==> config.mk <==
export PLATFORM = ihp-sg13g2
export DESIGN_NAME = uart_tx_feeder
export DESIGN_NICKNAME = d
export VERILOG_FILES = /design/src/rtl/uart_tx_feeder.sv
export SDC_FILE = /design/constraint.sdc
export NUM_CORES = 1
export LEC_CHECK = 0
export BUFFER_PORTS_ARGS = -buffer_cell sg13g2_buf_2
export CELL_PAD_IN_SITES_DETAIL_PLACEMENT = 1
export CELL_PAD_IN_SITES_GLOBAL_PLACEMENT = 2
export CORE_ASPECT_RATIO = 1.5
export CORE_UTILIZATION = 47
export CTS_CLUSTER_SIZE = 5
export DETAILED_ROUTE_END_ITERATION = 8
export PLACE_DENSITY = 0.95
export SKIP_CTS_REPAIR_TIMING = 1
export SYNTH_ARGS = -nofsm -noshare
export SYNTH_HDL_FRONTEND = slang
export SYNTH_SLANG_ARGS = --single-unit
==> constraint.sdc <==
create_clock -name CLK_I -period 3 [get_ports CLK_I]
set_clock_uncertainty 0.2 [all_clocks]
set_input_delay 0.15 -clock CLK_I [delete_from_list [all_inputs] [get_ports CLK_I]]
set_output_delay 0.15 -clock CLK_I [all_outputs]
set_load 0.02 [all_outputs]
==> src/rtl/uart_tx_feeder.sv <==
// Transmit feeder for the MiniUART: buffers CPU bytes in a FIFO and drains
// them over WISHBONE, polling LSR[5] before each TX data register write.
module uart_tx_feeder #(
  parameter int DEPTH_LOG2 = 4,
  parameter int GUARD      = 4
) (
  input  logic                  CLK_I,
  input  logic                  RST_I,
  input  logic                  push,
  input  logic [7:0]            push_data,
  output logic                  full,
  output logic                  empty,
  output logic [DEPTH_LOG2:0]   count,
  output logic                  ovf,
  output logic                  busy,
  output logic [4:0]            M_ADD_O,
  output logic [31:0]           M_DAT_O,
  input  logic [31:0]           M_DAT_I,
  output logic                  M_STB_O,
  output logic                  M_WE_O,
  input  logic                  M_ACK_I
);

  localparam int DEPTH = 1 << DEPTH_LOG2;
  localparam int GW    = $clog2(GUARD);
  localparam logic [GW-1:0]         GUARD_LOAD = GW'(GUARD - 1);
  localparam logic [DEPTH_LOG2:0]   DEPTH_CNT  = (DEPTH_LOG2 + 1)'(DEPTH);
  localparam logic [DEPTH_LOG2-1:0] PTR_ONE    = DEPTH_LOG2'(1'b1);
  localparam logic [DEPTH_LOG2:0]   CNT_ONE    = (DEPTH_LOG2 + 1)'(1'b1);
  localparam logic [GW-1:0]         GUARD_ONE  = GW'(1'b1);
  localparam logic [4:0]            ADDR_LSR   = 5'b01000;
  localparam logic [4:0]            ADDR_TXD   = 5'b00100;

  typedef enum logic [1:0] {ST_IDLE, ST_POLL, ST_WRITE, ST_GUARD} state_t;

  state_t                  state_r, state_next_s;
  logic [7:0]              mem_r [DEPTH];
  logic [DEPTH_LOG2-1:0]   wr_ptr_r, rd_ptr_r;
  logic [DEPTH_LOG2:0]     count_r;
  logic                    ovf_r;
  logic [GW-1:0]           guard_cnt_r;
  logic                    full_s, empty_s, push_ok_s, pop_s;
  logic                    stb_r, we_r, stb_next_s, we_next_s;
  logic [4:0]              add_r, add_next_s;
  logic [31:0]             dat_r, dat_next_s;
  logic                    dat_i_unused_s;

  assign full_s         = (count_r == DEPTH_CNT);
  assign empty_s        = (count_r == '0);
  assign push_ok_s      = push && !full_s;
  assign pop_s          = (state_r == ST_WRITE) && M_ACK_I;
  assign dat_i_unused_s = ^{M_DAT_I[31:6], M_DAT_I[4:0]};

  assign full    = full_s;
  assign empty   = empty_s;
  assign count   = count_r;
  assign ovf     = ovf_r;
  assign busy    = (state_r != ST_IDLE) || !empty_s;
  assign M_STB_O = stb_r;
  assign M_WE_O  = we_r;
  assign M_ADD_O = add_r;
  assign M_DAT_O = dat_r;

  // FIFO storage; contents need no reset since count gates every read
  always_ff @(posedge CLK_I) begin
    if (push_ok_s && !RST_I) begin
      mem_r[wr_ptr_r] <= push_data;
    end
  end

  // FIFO pointers, occupancy and sticky overflow flag
  always_ff @(posedge CLK_I) begin
    if (RST_I) begin
      wr_ptr_r <= '0;
      rd_ptr_r <= '0;
      count_r  <= '0;
      ovf_r    <= 1'b0;
    end else begin
      if (push_ok_s) wr_ptr_r <= wr_ptr_r + PTR_ONE;
      if (pop_s)     rd_ptr_r <= rd_ptr_r + PTR_ONE;
      case ({push_ok_s, pop_s})
        2'b10:   count_r <= count_r + CNT_ONE;
        2'b01:   count_r <= count_r - CNT_ONE;
        default: count_r <= count_r;
      endcase
      if (push && full_s) ovf_r <= 1'b1;
    end
  end

  // Master FSM next-state logic
  always_comb begin
    state_next_s = state_r;
    case (state_r)
      ST_IDLE:  if (!empty_s) state_next_s = ST_POLL;  else state_next_s = ST_IDLE;
      ST_POLL:  if (M_ACK_I && M_DAT_I[5]) state_next_s = ST_WRITE; else state_next_s = ST_POLL;
      ST_WRITE: if (M_ACK_I) state_next_s = ST_GUARD; else state_next_s = ST_WRITE;
      ST_GUARD: if (guard_cnt_r == '0) state_next_s = ST_IDLE; else state_next_s = ST_GUARD;
      default:  state_next_s = ST_IDLE;
    endcase
  end

  // Bus outputs decoded from the upcoming state so they register in step with it;
  // the head cannot move before the WRITE ack, so sampling it here is safe
  always_comb begin
    stb_next_s = 1'b0;
    we_next_s  = 1'b0;
    add_next_s = 5'b00000;
    dat_next_s = 32'h0000_0000;
    case (state_next_s)
      ST_POLL: begin
        stb_next_s = 1'b1;
        add_next_s = ADDR_LSR;
      end
      ST_WRITE: begin
        stb_next_s = 1'b1;
        we_next_s  = 1'b1;
        add_next_s = ADDR_TXD;
        dat_next_s = {24'h00_0000, mem_r[rd_ptr_r]};
      end
      default: begin
        stb_next_s = 1'b0;
      end
    endcase
  end

  // State, guard counter and registered bus outputs
  always_ff @(posedge CLK_I) begin
    if (RST_I) begin
      state_r     <= ST_IDLE;
      guard_cnt_r <= '0;
      stb_r       <= 1'b0;
      we_r        <= 1'b0;
      add_r       <= 5'b00000;
      dat_r       <= 32'h0000_0000;
    end else begin
      state_r <= state_next_s;
      stb_r   <= stb_next_s;
      we_r    <= we_next_s;
      add_r   <= add_next_s;
      dat_r   <= dat_next_s;
      if (pop_s) begin
        guard_cnt_r <= GUARD_LOAD;
      end else if (state_r == ST_GUARD && guard_cnt_r != '0) begin
        guard_cnt_r <= guard_cnt_r - GUARD_ONE;
      end
    end
  end

endmodule

==> run metrics, run 1 <==
area leader, netlist dfrbpq_1; drt pass-1 iters 4; Arr. time, crit path 2.56 ns; root buffer cell buf_8; Synth top cells by count 158 x dfrbpq_1, 134 x mux2_1, 47 x buf_1; initial antenna violation count 0; Max-Cap Viols 0; pre-CTS WS between 0.6 and 0.7 ns; Layout Area Growth over Synthesis 20.4%; synthesized area 0.0138 mm2; most numerous cell in the Yosys netlist dfrbpq_1; Overflow after GRT 0; total core area slightly below 0.03 mm2; Final setup violation count 0; DIE AREA about 0.043 mm2; gr usage total 0.0847; Max FO, Critical Path 8; Tcrit/Tclk final 0.841; CP endpoint kind flip-flop; Buffers on Ports 33; synth warn 1; Clock Pin Slew Worst Setup and Hold Paths ~0.03 ns; Die W 175 um; CP cell instances or4_2, o21ai_1, nor4_1, mux2_1; Post-Layout Cell Count 790; Skew-Pair Late Insertion Delay 0.37 ns; highest clock rate roughly 400 MHz; Final Hold Fails 0; Die Ht ~240 um; Pwr Density about 350 mW/mm2; total CTS buffers 49; first-pass GRT wire length between 30,000 and 40,000 um; Clock Sinks about 160; Clock Path Buffers 3; largest net degree at the start of global routing 17; initial DRC count roughly 270; post-place instance area 0.0148 mm2; critical path class reg2reg; GP Congestion 0.489; outcome complete, but fails checks; Mean Syn Cell Area roughly 25 um2; CP Launch Type flip-flop; share of layout cells above drive strength 1 0.110; Core Rows 55; drt drc 0; Total Wirelength approximately 26,000 um; Ports 92; vias in the first global route roughly 5,000; Via Count approximately 4,700; Worst Path Required between 3 and 4 ns; post-route setup slack about 0.48 ns; Synth area leaders dfrbpq_1 56%, mux2_1 18%, mux4_1 11%; Min-Delay Path Class reg2reg; DRT Metal2 WL 15,500 um; placed insts 724; Seq cells post-synth around 160; family with the most delay on the worst path simple AND/OR/NAND/NOR gates; Peak VDD IR about 0.0025 V; # Taps 0; RSZ-0062 raised after global routing no; crit path launch count[1]; setup TNS 0 ns; Synth Flop Type dfrbpq_1; starting density of the core 0.476; synth unique cells 36; HP Start mem_r[8][7]; Slowest-stage cell, CP nor4_1; leakage 808 nW; DR WL/cell ~33 um; Buf+Inv Stages, Crit Path 0; TritonCTS clock tree done; max-fanout violation count 1; Metal3 WL between 10,000 and 15,000 um; sequential share of the synthesized area 0.561; H-tree depth 5; Min Clock Period, post-route between 2 and 3 ns; Post-DP HPWL between 15,000 and 20,000 um; Vias/cell between 5 and 6; ANT nets after route 0; Mapped Cells 548; post-layout instance area around 0.017 mm2; Final Slew Violations 0; DR WL Metal4 roughly 780 um; # nets final roughly 830; Slew Limit Headroom 0.394; Yosys top cell area share 0.561; CP max stage delay 1.21 ns; origin of the critical flop-to-flop path count[1]; Least-Margin Pin Slew 1.52 ns; Antenna diodes 0; violated checks fanout limit
[worst paths after layout]
path	endpoint	slack (ns)	cells after the start
setup / recovery	mem_r[4][1]	0.48	4
hold / removal	mem_r[8][7]	0.11	1
setup reg to reg	mem_r[4][1]	0.48	4
hold reg to reg	mem_r[8][7]	0.11	1
[worst register-to-register path, stage delays in order (launching register included)]
cell and delay (ns):
dfrbpq_1 0.27, or4_2 0.17, o21ai_1 0.18, nor4_1 1.21, mux2_1 0.36
[logic make-up (layout without fill, tap and decap cells)]
| group | count (synthesis) | after routing | share of synthesized area |
|---|---|---|---|
| DFF | 158 | 158 | 0.561 |
| other | 2 | 185 | 0.00105 |
| AOI/OAI and AO/OA | 23 | 23 | 0.0168 |
| and+or+nand+nor | 86 | 86 | 0.0578 |
| buffers and inverters | 98 | 157 | 0.0704 |
| muxes | 173 | 173 | 0.284 |
| xor gates and xnor gates | 8 | 8 | 0.00842 |
[placed cells by master, fill, tap and decap left out, drive strengths merged, types with 6 or more instances in the layout]
| cell | netlist | routed |
|---|---|---|
| a21oi | 12 | 12 |
| inv | 13 | 15 |
| nand2 | 7 | 7 |
| tielo | 1 | 27 |
| mux4 | 39 | 39 |
| nand3 | 9 | 9 |
| tiehi | 1 | 158 |
| dlygate4sd3 | 0 | 15 |
| buf | 85 | 127 |
| nor2b | 12 | 12 |
| xnor2 | 7 | 7 |
| dfrbpq | 158 | 158 |
| nor2 | 25 | 25 |
| mux2 | 134 | 134 |
| o21ai | 6 | 6 |
| nor3 | 7 | 7 |
[layout make-up]
type | instances | area, um2
timing repair buffer | 93 | 871
inverter | 13 | 70.8
multi-input combinational | 290 | 5060
clock buffer | 49 | 1500
tie | 185 | 1340
fill | 1692 | 12300
clock inverter | 2 | 10.9
sequential | 158 | 7740
[state kept, by name, summed over array words and instances (netlist names)]
register / cells
M_WE_O: 1
guard_cnt_r: 2
mem_r: 128
wr_ptr_r: 4
rd_ptr_r: 4
ovf: 1
M_ADD_O: 2
M_DAT_O: 8
count: 5
M_STB_O: 1
state_r: 2
[power by group]
group | switching [mW] | internal (mW)
logic | 0.169 | 0.203
clock network | 0.718 | 1.58
registers | 0.0665 | 3.07
total | 0.954 | 4.85
[layer usage]
| layer | part of all wire | vias to the layer above | track usage |
|---|---|---|---|
| Metal3 | 0.38 | 73 | 0.111 |
| Metal5 | 0.00015 | - | 0 |
| Metal4 | 0.030 | 2 | 0.00205 |
| Metal1 | - | 2398 | - |
| Metal2 | 0.59 | 2226 | 0.244 |
[per-stage QoR]
stage,total power [mW],utilization,hold slack [ns]
2_1_floorplan,3.44,-,0.0918
3_3_place_gp,3.48,0.513,0.0765
3_5_place_dp,3.50,0.513,0.0917
4_1_cts,5.81,0.565,-0.235
5_1_grt,5.96,0.574,0.126
6_report,5.81,0.574,0.115
Note: power is estimated with default switching activity, not from simulation.
==> run 2, diff against run 1 <==
Settings changed: CORE_UTILIZATION 47 to 43, PLACE_DENSITY 0.95 to 0.91.
Clock period 3 ns to 2.4 ns, I/O delays scaled along.
==> run metrics, run 2 (synthesis gave the netlist of run 1 again) <==
max FFs per register about 130; gr usage total 0.0770; total core area between 0.03 and 0.04 mm2; Arr. time, crit path between 2 and 2.5 ns; fillers approximately 1,900; initial DRC count between 200 and 300; setup TNS 0 ns; CP endpoint kind flip-flop; Metal3 WL just over 10,000 um; first-pass GRT wire length about 40,000 um; leakage about 1000 nW; Hold Path Stages 5; highest clock rate ~470 MHz; max-fanout violation count 1; commonest cells after routing, fill and taps aside 158 x dfrbpq_1, 158 x tiehi, 134 x mux2_1; pre-CTS WS 0.183 ns; Peak VDD IR about 0.0039 V; Logic pwr share 0.064; Final Slew Violations 0; # nets final just over 800; Antenna diodes 0; DIE AREA ~0.046 mm2; Core Rows 57; post-route setup slack around 0.26 ns; Slew Limit Headroom 0.511; total CTS buffers 49; ANT nets after route 0; HP Start push; critical path class reg2reg; root buffer cell buf_8; Layout Area Growth over Synthesis 20.2%; Final Hold Fails 0; TritonCTS clock tree done; share of layout cells above drive strength 1 0.117; Max FO, Critical Path 8; Overflow after GRT 0; Clock Path Buffers 3; DR WL/cell about 33 um; Buffers on Ports 33; Die W 181 um; Clock Sinks roughly 160; Clock Pin Slew Worst Setup and Hold Paths 0.03 ns; Total Wirelength 25,800 um; Skew-Pair Late Insertion Delay 0.37 ns; DR WL Metal4 around 700 um; CP Launch Type flip-flop; Post-DP HPWL 18,100 um; violated checks fanout limit; Clock power frac 0.393; origin of the critical flop-to-flop path count[1]; initial antenna violation count 0; GP Congestion 0.503; P_sw between 1 and 1.5 mW; Die Ht around 250 um; Min-Delay Path Class in2reg; switching power share of the total 0.159; part of the power in registers 0.543; Worst Path Required ~2.4 ns; register bank with the most flops mem_r; outcome complete, but fails checks; Vias/cell between 5 and 6; Int Power 6.07 mW; DRT Metal2 WL about 15,000 um; worst reg2reg setup slack about 0.26 ns; drt pass-1 iters 4; Tcrit/Tclk final 0.893; Least-Margin Pin Slew 1.23 ns; Min-Delay Endpoint count[0]; largest net degree at the start of global routing 17; r2r endpoint mem_r[15][6]; vias in the first global route ~5,100; Ports between 90 and 100; starting density of the core 0.439; # Taps 0; RSZ-0062 raised after global routing no; Min Clock Period, post-route 2.14 ns; H-tree depth 5; Via Count roughly 4,700; Pwr Density 435 mW/mm2; Final setup violation count 0; Max-Cap Viols 0; reg2reg path depth 5; drt drc 0
==> run 2: layer usage <==
metal / global-route usage / share of wire
Metal5: 0 / 0.00046
Metal3: 0.107 / 0.39
Metal2: 0.211 / 0.58
Metal4: 0.00243 / 0.028
==> run 2: per-stage QoR <==
step	cells	total power [mW]	utilization	hold slack [ns]	instance area, um2
floorplan	731	4.30	-	0.0771	15100
global placement	722	4.36	0.472	0.0754	14900
detailed placement	722	4.39	0.472	0.0909	14900
CTS	773	7.22	0.521	-0.274	16400
global route	786	7.42	0.527	0.0314	16600
finish	786	7.21	0.527	0.0236	16600
==> run 2: worst max path at each step <==
stage / end / cells past startpoint / from
3_3_place_gp: mem_r[11][5] / 5 / count[1]
6_report: mem_r[15][6] / 5 / count[1]
5_1_grt: mem_r[15][6] / 5 / count[1]
4_1_cts: mem_r[11][6] / 5 / count[1]
3_5_place_dp: mem_r[11][6] / 5 / count[1]
2_1_floorplan: count[2] / 5 / count[0]
==> run 2: area by class of cell <==
| type | instances | area [um2] | share of cell area |
|---|---|---|---|
| clock buffers | 49 | 1500 | 0.0907 |
| clock inverters | 2 | 10.9 | 0.000657 |
| inverters | 13 | 70.8 | 0.00427 |
| multi-input cells | 290 | 5060 | 0.305 |
| flip-flops and latches | 158 | 7740 | 0.467 |
| tie cells | 185 | 1340 | 0.0810 |
| repair buffers | 89 | 847 | 0.0511 |
==> run 2: worst max-delay path, cell delays in order (launching register included) <==
cell,delay [ns]
dfrbpq_1,0.19
buf_1,0.17
nor4_2,0.12
a21oi_2,0.11
nand4_1,0.90
mux2_1,0.31
==> run 2: power by group through the flow <==
stage	registers (mW)	clock network (mW)	logic, mW
after floorplan	3.92	0	0.380
after global placement	3.93	0	0.428
after detailed placement	3.94	0	0.441
after CTS	3.92	2.86	0.446
after global routing	3.93	2.98	0.506
final	3.92	2.83	0.464
==> run 3, diff against run 2 <==
Settings changed: CORE_UTILIZATION 43 to 47, PLACE_DENSITY 0.91 to 0.95.
Clock period 2.4 ns to 2.5 ns, I/O delays scaled along.
==> run metrics, run 3 (synthesis gave the netlist of run 1 again) <==
commonest cells after routing, fill and taps aside 158 x dfrbpq_1, 158 x tiehi, 134 x mux2_1; # Taps 0; Skew-Pair Late Insertion Delay ~0.37 ns; initial DRC count around 220; TritonCTS clock tree done; max-fanout violation count 1; Final Hold Fails 0; RSZ-0062 raised after global routing no; Total Wirelength between 20,000 and 30,000 um; Metal3 WL between 9000 and 10,000 um; vias in the first global route just over 5,000; Least-Margin Pin Slew between 1 and 1.5 ns; critical path class reg2reg; Slew Limit Headroom 0.498; max FFs per register ~130; Via Count about 4,700; Clock Path Buffers 3; Peak VDD IR around 0.0066 V; starting density of the core 0.476; CP cell instances or4_2, o21ai_1, nor4_1, mux2_1; largest net degree at the start of global routing 17; leakage roughly 800 nW; crit path launch count[1]; Die W around 170 um; drt drc 0; HP Start ovf; Arr. time, crit path between 2 and 2.5 ns; CP Launch Type flip-flop; area of the multi-input gates 0.00506 mm2; DRT Metal2 WL between 15,000 and 20,000 um; CP max stage delay roughly 0.99 ns; Overflow after GRT 0; Min-Delay Endpoint ovf; origin of the critical flop-to-flop path count[1]; # nets final about 830; total power around 7.0 mW; violated checks fanout limit; Slowest-stage cell, CP nor4_1; Min Clock Period, post-route ~2.2 ns; DR WL Metal4 599 um; Antenna diodes 0; Vias/cell a little over 6; DIE AREA approximately 0.043 mm2; Hold Path Stages 2; Final Slew Violations 0; Final setup violation count 0; Worst Path Required 2.54 ns; Clock Sinks around 160; register bank with the most flops mem_r; Max FO, Critical Path 8; fillers 1,701; Tcrit/Tclk final 0.882; highest clock rate between 400 and 500 MHz; worst reg2reg setup slack slightly below 0.3 ns; Min-Delay Path Class reg2reg; total CTS buffers between 40 and 50; CP endpoint kind flip-flop; Clock Pin Slew Worst Setup and Hold Paths roughly 0.030 ns; Die Ht between 200 and 250 um; root buffer cell buf_8; share of layout cells above drive strength 1 0.112; GP Congestion between 0.4 and 0.5; gr usage total 0.0846; r2r endpoint mem_r[4][3]; Max-Cap Viols 0; Pwr Density ~420 mW/mm2; drt pass-1 iters 4; first-pass GRT wire length slightly below 40,000 um; register area roughly 0.0077 mm2; H-tree depth 5; initial antenna violation count 0; total core area between 0.02 and 0.03 mm2; Ports 92; setup TNS 0 ns; reg2reg path depth 4; outcome complete, but fails checks; Core Rows 55; Post-DP HPWL 18,000 um; Layout Area Growth over Synthesis 20.0%; ANT nets after route 0; Buffers on Ports 33; DR WL/cell about 33 um
[run 3: changes by cell type in the layout (fill, tap and decap cells not counted), sizes merged]
cell / change
buf: -1
[run 3: report_power, final]
group	total (mW)	internal (mW)	switching [mW]
clock network	2.75	1.90	0.848
logic	0.448	0.242	0.206
registers	3.76	3.68	0.0773
[run 3: worst max-delay path by stage]
| stage | end | depth (start not counted) |
|---|---|---|
| after global routing | mem_r[7][5] | 5 |
| after global placement | mem_r[4][4] | 4 |
| final | mem_r[4][3] | 4 |
| after detailed placement | mem_r[4][4] | 4 |
| after CTS | mem_r[4][3] | 4 |
| after floorplan | count[2] | 5 |
[run 3: area by class of cell]
type	count	area share
flip-flops and latches	158	0.468
multi-input cells	290	0.306
clock buffers	49	0.0909
tie cells	185	0.0811
repair buffers	88	0.0494
inverters	13	0.00428
clock inverters	2	0.000658
[run 3: per-stage QoR]
stage	cell area (um2)	worst slack, ns	hold slack, ns	util	cells
after CTS	16300	0.282	-0.262	0.565	772
after floorplan	15100	1.06	0.0821	-	731
after detailed placement	14800	0.302	0.0863	0.512	721
after global routing	16500	0.120	0.118	0.572	785
after global placement	14800	0.328	0.0733	0.512	721
final	16500	0.294	0.0924	0.572	785
[run 3: critical path, delay by kind of cell (launching register included)]
family             cells  cell delay [ns]
AOI/OAI and AO/OA      1             0.11
DFF                    1             0.27
muxes                  1             0.34
and+or+nand+nor        2             1.16
[run 3: per-layer routing]
layer	share of wire	global-route usage	vias up
Metal3	0.37	0.110	70
Metal1	-	-	2382
Metal5	0	0	-
Metal4	0.023	0.00334	0
Metal2	0.60	0.242	2290
